### config.mk
export PLATFORM = asap7
export DESIGN_NAME = spi_master_flat
export DESIGN_NICKNAME = d
export VERILOG_FILES = /design/src/rtl/spi_pkg.sv /design/src/rtl/spi_master_if.sv /design/src/rtl/spi_clk_div.sv /design/src/rtl/spi_master.sv /design/src/flat_wrapper.sv
export SDC_FILE = /design/constraint.sdc
export NUM_CORES = 1
export LEC_CHECK = 0
export BUFFER_PORTS_ARGS = -buffer_cell BUFx2_ASAP7_75t_R
export CAP_MARGIN = 20
export CORE_MARGIN = 1.2
export CORE_UTILIZATION = 52
export CORNER = BC
export DETAILED_ROUTE_END_ITERATION = 7
export GPL_ROUTABILITY_DRIVEN = 0
export PLACE_DENSITY_LB_ADDON = 0.15
export SYNTH_ARGS = -nofsm -noshare
export SYNTH_HDL_FRONTEND = slang
export SYNTH_SLANG_ARGS = --single-unit
### constraint.sdc
# times in ps, capacitances in fF
create_clock -name clk -period 145 [get_ports clk]
set_input_delay 14.5 -clock clk [delete_from_list [all_inputs] [get_ports clk]]
set_output_delay 14.5 -clock clk [all_outputs]
set_load 10 [all_outputs]
### src/rtl/spi_pkg.sv
// Shared SPI types and constants for the master, the slave and their benches.
package spi_pkg;

   localparam int CPOL_BIT       = 1;
   localparam int CPHA_BIT       = 0;
   localparam int DEFAULT_DATA_W = 8;

   typedef struct packed {
      logic cpol;
      logic cpha;
   } spi_mode_t;

   typedef enum logic [2:0] {
      IDLE,
      LEAD,
      SHIFT,
      TRAIL,
      DONE
   } spi_state_t;

endpackage

### src/rtl/spi_master_if.sv
// Host-side request/response and SPI pin bundle for spi_master.
interface spi_master_if #(
   parameter int DATA_W = spi_pkg::DEFAULT_DATA_W
);
   logic [1:0]        mode;
   logic [DATA_W-1:0] master_in;
   logic              start;
   logic              miso;
   logic              sclk;
   logic              mosi;
   logic              ss;
   logic [DATA_W-1:0] master_data;
   logic              busy;
   logic              done;

   modport master (
      input  mode, master_in, start, miso,
      output sclk, mosi, ss, master_data, busy, done
   );

   modport slave (
      output mode, master_in, start, miso,
      input  sclk, mosi, ss, master_data, busy, done
   );
endinterface

### src/rtl/spi_clk_div.sv
// Half-period timer for sclk: down-counter reloading at terminal count.
module spi_clk_div #(
   parameter int CLK_DIV = 2
) (
   input  logic clk_sys,
   input  logic rst_b,
   input  logic en,
   input  logic clr,
   output logic tick
);
   localparam int            CW   = (CLK_DIV > 1) ? $clog2(CLK_DIV) : 1;
   localparam logic [CW-1:0] LOAD = CW'(CLK_DIV - 1);

   logic [CW-1:0] cnt;

   always_ff @(posedge clk_sys or negedge rst_b) begin
      if (!rst_b) begin
         cnt <= LOAD;
      end else if (clr) begin
         cnt <= LOAD;
      end else if (en) begin
         cnt <= (cnt == '0) ? LOAD : cnt - 1'b1;
      end
   end

   assign tick = en && (cnt == '0);

endmodule

### src/rtl/spi_master.sv
// Full-duplex MSB-first SPI master, all four modes, one word per start.
//  state | meaning
//  IDLE  | ss high, sclk parked at latched CPOL, waiting for start
//  LEAD  | ss low, one half-period of setup before the first edge
//  SHIFT | 2*DATA_W sclk edges; sample and advance per CPHA
//  TRAIL | one half-period of ss hold, sclk back at CPOL
//  DONE  | single cycle: publish received word, pulse done
module spi_master
   import spi_pkg::*;
#(
   parameter int DATA_W  = DEFAULT_DATA_W,
   parameter int CLK_DIV = 2
) (
   input  logic          clk,
   input  logic          reset,
   spi_master_if.master  bus
);
   localparam int               CNT_W     = $clog2(2*DATA_W + 1);
   localparam logic [CNT_W-1:0] LAST_EDGE = CNT_W'(2*DATA_W - 1);

   spi_state_t        state_q, state_d;
   spi_mode_t         mode_q;
   logic [DATA_W-1:0] tx_q, rx_q, data_q;
   logic [CNT_W-1:0]  edge_cnt;
   logic              sclk_q, mosi_q, ss_q, busy_q, done_q;
   logic              tick, accept, shift_tick, leading, last_edge;
   logic              sample_en, shift_en;

   spi_clk_div #(.CLK_DIV(CLK_DIV)) u_clk_div (
      .clk_sys (clk),
      .rst_b   (reset),
      .en      (state_q != IDLE),
      .clr     (accept),
      .tick    (tick)
   );

   assign accept     = (state_q == IDLE) && bus.start;
   assign shift_tick = (state_q == SHIFT) && tick;
   // edge_cnt holds edges already made, so an even count means the next edge is leading
   assign leading    = ~edge_cnt[0];
   assign last_edge  = (edge_cnt == LAST_EDGE);
   assign sample_en  = shift_tick && (leading ^ mode_q.cpha);
   assign shift_en   = shift_tick && (mode_q.cpha ? leading : (!leading && !last_edge));

   always_ff @(posedge clk or negedge reset) begin
      if (!reset) begin
         state_q <= IDLE;
      end else begin
         state_q <= state_d;
      end
   end

   always_comb begin
      state_d = state_q;
      case (state_q)
         IDLE:    if (bus.start)          state_d = LEAD;
         LEAD:    if (tick)               state_d = SHIFT;
         SHIFT:   if (tick && last_edge)  state_d = TRAIL;
         TRAIL:   if (tick)               state_d = DONE;
         DONE:                            state_d = IDLE;
         default:                         state_d = IDLE;
      endcase
   end

   always_ff @(posedge clk or negedge reset) begin
      if (!reset) begin
         mode_q   <= '0;
         tx_q     <= '0;
         rx_q     <= '0;
         data_q   <= '0;
         edge_cnt <= '0;
         sclk_q   <= 1'b0;
         mosi_q   <= 1'b0;
         ss_q     <= 1'b1;
         busy_q   <= 1'b0;
         done_q   <= 1'b0;
      end else begin
         done_q <= 1'b0;
         if (accept) begin
            mode_q   <= bus.mode;
            sclk_q   <= bus.mode[CPOL_BIT];
            ss_q     <= 1'b0;
            busy_q   <= 1'b1;
            edge_cnt <= '0;
            rx_q     <= '0;
            // CPHA=0 puts the MSB on the wire before the first edge
            if (!bus.mode[CPHA_BIT]) begin
               mosi_q <= bus.master_in[DATA_W-1];
               tx_q   <= bus.master_in << 1;
            end else begin
               tx_q   <= bus.master_in;
            end
         end
         if (shift_tick) begin
            sclk_q   <= ~sclk_q;
            edge_cnt <= edge_cnt + 1'b1;
         end
         if (sample_en) begin
            rx_q <= {rx_q[DATA_W-2:0], bus.miso};
         end
         if (shift_en) begin
            mosi_q <= tx_q[DATA_W-1];
            tx_q   <= {tx_q[DATA_W-2:0], 1'b0};
         end
         if ((state_q == TRAIL) && tick) begin
            ss_q <= 1'b1;
         end
         if (state_q == DONE) begin
            busy_q <= 1'b0;
            done_q <= 1'b1;
            data_q <= rx_q;
         end
      end
   end

   assign bus.sclk        = sclk_q;
   assign bus.mosi        = mosi_q;
   assign bus.ss          = ss_q;
   assign bus.busy        = busy_q;
   assign bus.done        = done_q;
   assign bus.master_data = data_q;

endmodule

### src/flat_wrapper.sv
// flat-port wrapper written by rule: the top's interface ports become plain ports
module spi_master_flat import spi_pkg::*;
#(
   parameter int DATA_W  = DEFAULT_DATA_W,
   parameter int CLK_DIV = 2
)
  (clk, reset, bus_mode, bus_master_in, bus_start, bus_miso, bus_sclk, bus_mosi, bus_ss, bus_master_data, bus_busy, bus_done);
  spi_master_if #(.DATA_W(DATA_W)) bus_i ();
  input  logic clk;
  input  logic reset;
  input wire logic [$bits(bus_i.mode)-1:0] bus_mode;
  input wire logic [$bits(bus_i.master_in)-1:0] bus_master_in;
  input wire logic [$bits(bus_i.start)-1:0] bus_start;
  input wire logic [$bits(bus_i.miso)-1:0] bus_miso;
  output wire logic [$bits(bus_i.sclk)-1:0] bus_sclk;
  output wire logic [$bits(bus_i.mosi)-1:0] bus_mosi;
  output wire logic [$bits(bus_i.ss)-1:0] bus_ss;
  output wire logic [$bits(bus_i.master_data)-1:0] bus_master_data;
  output wire logic [$bits(bus_i.busy)-1:0] bus_busy;
  output wire logic [$bits(bus_i.done)-1:0] bus_done;
  assign bus_i.mode = bus_mode;
  assign bus_i.master_in = bus_master_in;
  assign bus_i.start = bus_start;
  assign bus_i.miso = bus_miso;
  assign bus_sclk = bus_i.sclk;
  assign bus_mosi = bus_i.mosi;
  assign bus_ss = bus_i.ss;
  assign bus_master_data = bus_i.master_data;
  assign bus_busy = bus_i.busy;
  assign bus_done = bus_i.done;
  spi_master #(.DATA_W(DATA_W), .CLK_DIV(CLK_DIV)) u_core (.clk(clk), .reset(reset), .bus(bus_i));
endmodule
== Yosys cells after proc, flatten, opt, wreduce, memory -nomap -nowiden ==
Cells that the tools add are included.

* Register bits: 39
* Bits of input ports: 14
* Output and inout bits: 13
* Word-level logic and storage cells: 73

* Add/sub/neg operators: 2
* Equality and inequality tests: 10
* Muxes and demuxes: 26
* Bitwise operators: 4
* Reduce and logical (&&, ||, !) cells: 19

{| class="wikitable"
|+ Operators with widths
! cell !! count
|-
| $mux 8 || 5
|-
| $mux 1 || 14
|-
| $mux 3 || 4
|-
| $pmux 3 s4 || 1
|-
| $reduce_bool 2->1 || 6
|-
| $mux 5 || 2
|-
| $logic_and 1x1->1 || 8
|-
| $eq 3x2->1 const B || 2
|-
| $ne 2x1->1 const B || 3
|-
| $add 5x1->5 const B || 1
|-
| $eq 5x4->1 const B || 1
|-
| $ne 2x2->1 const B || 2
|-
| $reduce_and 4->1 || 1
|-
| $eq 3x1->1 const B || 1
|-
| $eq 3x3->1 const B || 1
|-
| $logic_not 3->1 || 1
|-
| $not 1->1 || 3
|-
| $reduce_bool 3->1 || 1
|-
| $reduce_and 2->1 || 1
|-
| $logic_not 1->1 || 1
|-
| $sub 1x1->1 const B || 1
|-
| $xor 1x1->1 || 1
|}

== Longest topological paths before layout ==
* Word-level depth: 7
* Gate-level depth with buffers: 6
* Mapped depth without buffers: 4

== Cells and area by module ==
A second synthesis with hierarchy kept.

* Cells, all modules: 198
* Area total of the unflattened synthesis: 29.685 µm²

{| class="wikitable"
|+ Modules (own cells, without submodules)
! module !! instances !! cells each !! area an instance (µm²) !! seq. area each (µm²)
|-
| spi_master || 1 || 193 || 28.912 || 14.405
|-
| spi_clk_div || 1 || 5 || 0.773 || 0.379
|}

== Worst setup path after synthesis ==
OpenSTA, ideal clock, no wires.

* Kind: register to register
* Start point: register u_core.mode_q[0] (netlist bit)
* End point: register u_core.rx_q[1]
* Setup time: 15.1 ps
* Data arrival time: 149.5 ps
* Data required time: 129.9 ps
* Slack: -19.7 ps
* Stages on the path, launching flop included: 6
* Buffers on the path: 1
* Period minus slack after synthesis: 164.7 ps
* Path through: DFFASRHQNx1 XOR2x2 OR4x1 BUFx2 OA21x2 AOI21x1

* Word-level cells in the longest chain between the ends: 3
* Elaborated cells between the ends (all ways): 4
* Those cells by class: 1 x mux; 1 x bitwise; 2 x reduce/logical

{| class="wikitable"
|+ RTL lines
! what !! line !! source
|-
| from (decl) || spi_master.sv:22 || <nowiki>spi_mode_t mode_q;</nowiki>
|-
| from (signal assigned) || spi_master.sv:80 || <nowiki>mode_q <= bus.mode;</nowiki>
|-
| $xor 1x1->1 * || spi_master.sv:42 || <nowiki>assign sample_en = shift_tick && (leading ^ mode_q.cpha);</nowiki>
|-
| $logic_and 1x1->1 * || spi_master.sv:42 ||
|-
| $mux 8 or $reduce_bool 2->1 (tied branches) || - ||
|-
| to (signal assigned) || spi_master.sv:99 || <nowiki>rx_q <= {rx_q[DATA_W-2:0], bus.miso};</nowiki>
|-
| to (decl) || spi_master.sv:23 || <nowiki>logic [DATA_W-1:0] tx_q, rx_q, data_q;</nowiki>
|}

Every way passes the cells marked *; elsewhere a longest branch is shown, timed or not.
A chain may end at the register's enable or synchronous reset.

== Worst setup path after layout ==
* Start point: register u_core.edge_cnt[0]
* End point: register u_core.rx_q[3]

* Word-level cells in the longest chain between the ends: 4
* Elaborated cells between the ends (all ways): 5
* Those cells by class: 1 x mux; 2 x bitwise; 2 x reduce/logical

{| class="wikitable"
|+ RTL lines
! what !! line !! source
|-
| from (decl) || spi_master.sv:24 || <nowiki>logic [CNT_W-1:0] edge_cnt;</nowiki>
|-
| from (signal assigned) || spi_master.sv:96 || <nowiki>edge_cnt <= edge_cnt + 1'b1;</nowiki>
|-
| $not 1->1 * || spi_master.sv:40 || <nowiki>assign leading = ~edge_cnt[0];</nowiki>
|-
| $xor 1x1->1 * || spi_master.sv:42 ||
|-
| $logic_and 1x1->1 * || spi_master.sv:42 ||
|-
| $mux 8 or $reduce_bool 2->1 (tied branches) || - ||
|}

Marked as above.

==> flow_metrics.py <==
metrics = {
    "run_status": {
        "status": "finished with violations",
        "violations": "setup timing",
    },
    "finish": {
        "stdcell_count": 350,
        "final_nets": 311,
        "seqCellArea_um2": 14.78,
        "multi_input_area_um2": 12.35,
        "nFillCells": 262,
        "synthToLayoutAreaGrowth_pct": 35.74,
        "num_antenna_cells": 0,
        "layout-drive-gt1-share_pct": 47.32,
    },
    "detailed_routing": {
        "viasPerCell": 6.017,
        "route.m4.wl_um": 43,
        "wl_m3_um": 256,
        "wire_per_inst_um": 1.503,
        "drtPass1Iterations": 2,
        "ant_nets": 0,
        "vias": 2106,
        "wl_um": 526,
        "wl_m2_um": 213,
        "first_iter_violations": 59,
        "drc_errors": 0,
    },
    "sta": {
        "min_period_over_period_pct": 118.2,
        "clock.fmax_mhz": 5835,
        "worstMarginPinSlew_ps": 66.13,
        "setup_ws_ps": -26.39,
        "maxSlewViolCount": 0,
        "finalCriticalPeriod_ps": 171.4,
        "max-slew-margin-rel_pct": 79.34,
        "finalSetupViolCount": 38,
        "rsz0062_at_grt": "yes",
        "hold_violations": 0,
        "finClkSkew_ps": 4.667,
        "fin_setup_tns_ps": -695.4,
    },
    "min_path": {
        "whs_endpoint": "u_core.bus.mosi",
        "hold_depth": 4,
        "min-delay-start": "bus_master_in[7]",
        "hp-class": "in -> reg",
    },
    "worst_setup_path": {
        "cp_cell_sequence": "BUFx3 -> XOR2x2 -> OR4x2 -> OA21x2 -> AOI21x1",
        "end_kind": "register",
        "worst-path-max-fanout": 5,
        "worstSetupStartpointType": "register",
        "rr_worst_depth": 5,
        "reg2reg_setup_slack_ps": -26,
        "rr_startpoint": "u_core.edge_cnt[0]",
        "crit_type": "reg -> reg",
        "critPathRequiredTime_ps": 172,
        "reg2reg_to": "u_core.rx_q[3]",
        "slowest_stage": "DFFASRHQNx1",
        "max_stage_delay_ps": 54,
        "cp.arrival_ps": 198,
    },
    "synth": {
        "syn_area_per_cell_um2": 0.1486,
        "synth_top_area_cell": "DFFASRHQNx1",
        "yosysTopAreaCellShare_pct": 51.55,
        "seq_area_frac_synth_pct": 51.55,
        "ys.warnings.count": 1,
        "synth_area_leaders": "DFFASRHQNx1 52%, OA21x2 7.5%, INVx1 4.6%, AO221x1 4.1%, OA211x2 4.1%",
        "syn_inst": 193,
        "syn_area_um2": 28.68,
        "ys_ff_latch": 39,
        "synthDistinctLibCells": 25,
    },
    "floorplan": {
        "fp-row-count": 26,
        "initial_core_util_pct": 55.63,
        "core_um2": 51.55,
        "die_y_um": 9.826,
        "ioPinCount": 27,
        "dieWidth_um": 9.826,
        "dieArea_um2": 96.55,
    },
    "global_routing": {
        "grt_max_degree": 22,
        "gr-total-overflow": 0,
        "grt_use_total_pct": 6.745,
        "grt_pass1_wl_um": 866,
        "grt_pass1_vias": 1952,
    },
    "power_and_ir_drop": {
        "p_leak_nw": 20.70,
        "p_per_area_mw_per_mm2": 61350,
        "p_total_mw": 2.388,
        "irDropWorstVdd_mv": 11.52,
    },
    "cts": {
        "cts_sinks": 39,
        "clk_path_buf_depth": 2,
        "cts_root_buf": "BUFx2",
        "cts-buffers-inserted": 5,
        "tritoncts": "built",
        "htreeDepth": 2,
        "clk_pin_slew_ps": 30,
        "clk_latency_ps": 41,
    },
    "run": {
        "maxCapViolations": 0,
    },
    "placement": {
        "hpwl_um": 348.9,
        "port_buffers": 26,
        "dp_cells": 316,
    },
}
through the flow:
step / worst slack [ps] / utilization, % / hold WS, ps / cell area (um2)
3_3_place_gp: -22.04 / 67.11 / 28.88 / 34.60
5_1_grt: -28.49 / 75.51 / 3.146 / 38.93
6_report: -26.39 / 75.51 / 3.232 / 38.93
4_1_cts: -24.70 / 73.93 / 3.305 / 38.11
3_5_place_dp: -22.54 / 67.11 / 28.51 / 34.60
2_1_floorplan: -19.02 / - / -11.29 / 30.60
power by group:
group          switching, mW  internal [mW]  total [mW]
registers              0.133          0.640       0.772
clock network          0.146         0.0593       0.206
logic                  0.727          0.683        1.41
total                   1.01           1.38        2.39
logic make-up (layout without fill, tap and decap cells):
logic type / after synthesis / in the layout / synth area share (%)
other cells: 1 / 39 / 0.1525
xor+xnor: 2 / 2 / 1.169
simple gates: 47 / 48 / 14.95
compound gates: 60 / 60 / 23.54
flops: 39 / 39 / 51.55
buf+inv: 44 / 110 / 8.643
how the worst max path moves through the flow:
stage                       startpoint        endpoint  slack (ps)
floorplan             u_core.mode_q[0]  u_core.tx_q[1]         -19
global placement     u_core.state_q[0]  u_core.tx_q[0]         -22
detailed placement  u_core.edge_cnt[0]  u_core.rx_q[2]         -23
CTS                 u_core.edge_cnt[0]  u_core.rx_q[3]         -25
global route        u_core.edge_cnt[0]  u_core.rx_q[3]         -28
finish              u_core.edge_cnt[0]  u_core.rx_q[3]         -26
cells in the final DEF (no fill, tap or decap), types with 2 or more instances in the layout:
cell          n
INVx3         3
AOI21x1       8
INVx1        26
AND3x1        6
BUFx3        25
AND4x1        3
AO32x1        2
OR3x1         3
TIEHIx1      39
BUFx6f       11
NOR2x1        2
AO221x1       8
NAND2x1       5
AO21x1        6
OR2x2         9
AND2x4        2
OA21x2       21
NAND2x2       7
INVx2         4
OR3x2         2
OA211x2      10
BUFx2        39
OR4x1         3
AND3x4        2
DFFASRHQNx1  39
OAI21x1       5
sequential cells by signal, indices dropped and copies added (netlist names):
register / flops
u_core.bus.busy: 1
u_core.bus.sclk: 1
u_core.u_clk_div.cnt: 1
u_core.mode_q: 1
u_core.edge_cnt: 5
u_core.rx_q: 8
u_core.bus.mosi: 1
u_core.bus.master_data: 8
u_core.bus.ss: 1
u_core.bus.done: 1
u_core.tx_q: 8
u_core.state_q: 3
cell usage after synthesis (all sizes together):
master     instances
OR3                5
AO221              8
OAI21              5
TIEHI              1
NOR2               3
OR4                3
OA211             10
NAND2             12
OR2                9
AOI21              8
XNOR2              1
DFFASRHQN         39
NAND3              1
BUF               13
AND4               4
AND3               8
INV               31
AND2               2
XOR2               1
AO21               6
OA21              21
AO32               2
what timing repair did:
action / 4_1_cts / 5_1_grt
resized for setup: 29 / 14
hold endpoints to repair: 25 / 0
setup buffers: 12 / 5
cloned: 3 / 0
pin swaps: 19 / 21
hold buffers: 10 / 0
endpoints found under the setup margin: 36 / 41
critical path: cells and delay by family (launching register included):
family | cells | cell delay (ps)
buffers and inverters | 1 | 20
AOI/OAI and AO/OA | 2 | 26
and+or+nand+nor | 1 | 36
xor gates and xnor gates | 1 | 20
DFF | 1 | 54
layout make-up:
class	instances	share of cell area (%)
clock buffer	5	0.9363
sequential	39	37.98
tie	39	4.382
multi-input combinational	110	31.72
inverter	31	3.708
tap	52	3.895
clock inverter	3	0.5993
timing repair buffer	71	16.78
per-layer routing:
layer	GRT usage, %	up-vias	share of wire (%)
M1	-	822	-
M2	15.10	1157	40
M3	13.70	112	49
M4	2.068	15	8.2
M5	2.016	0	2.3
M6	0	0	0
M7	0	-	0
(Power assumes the default switching activity.)
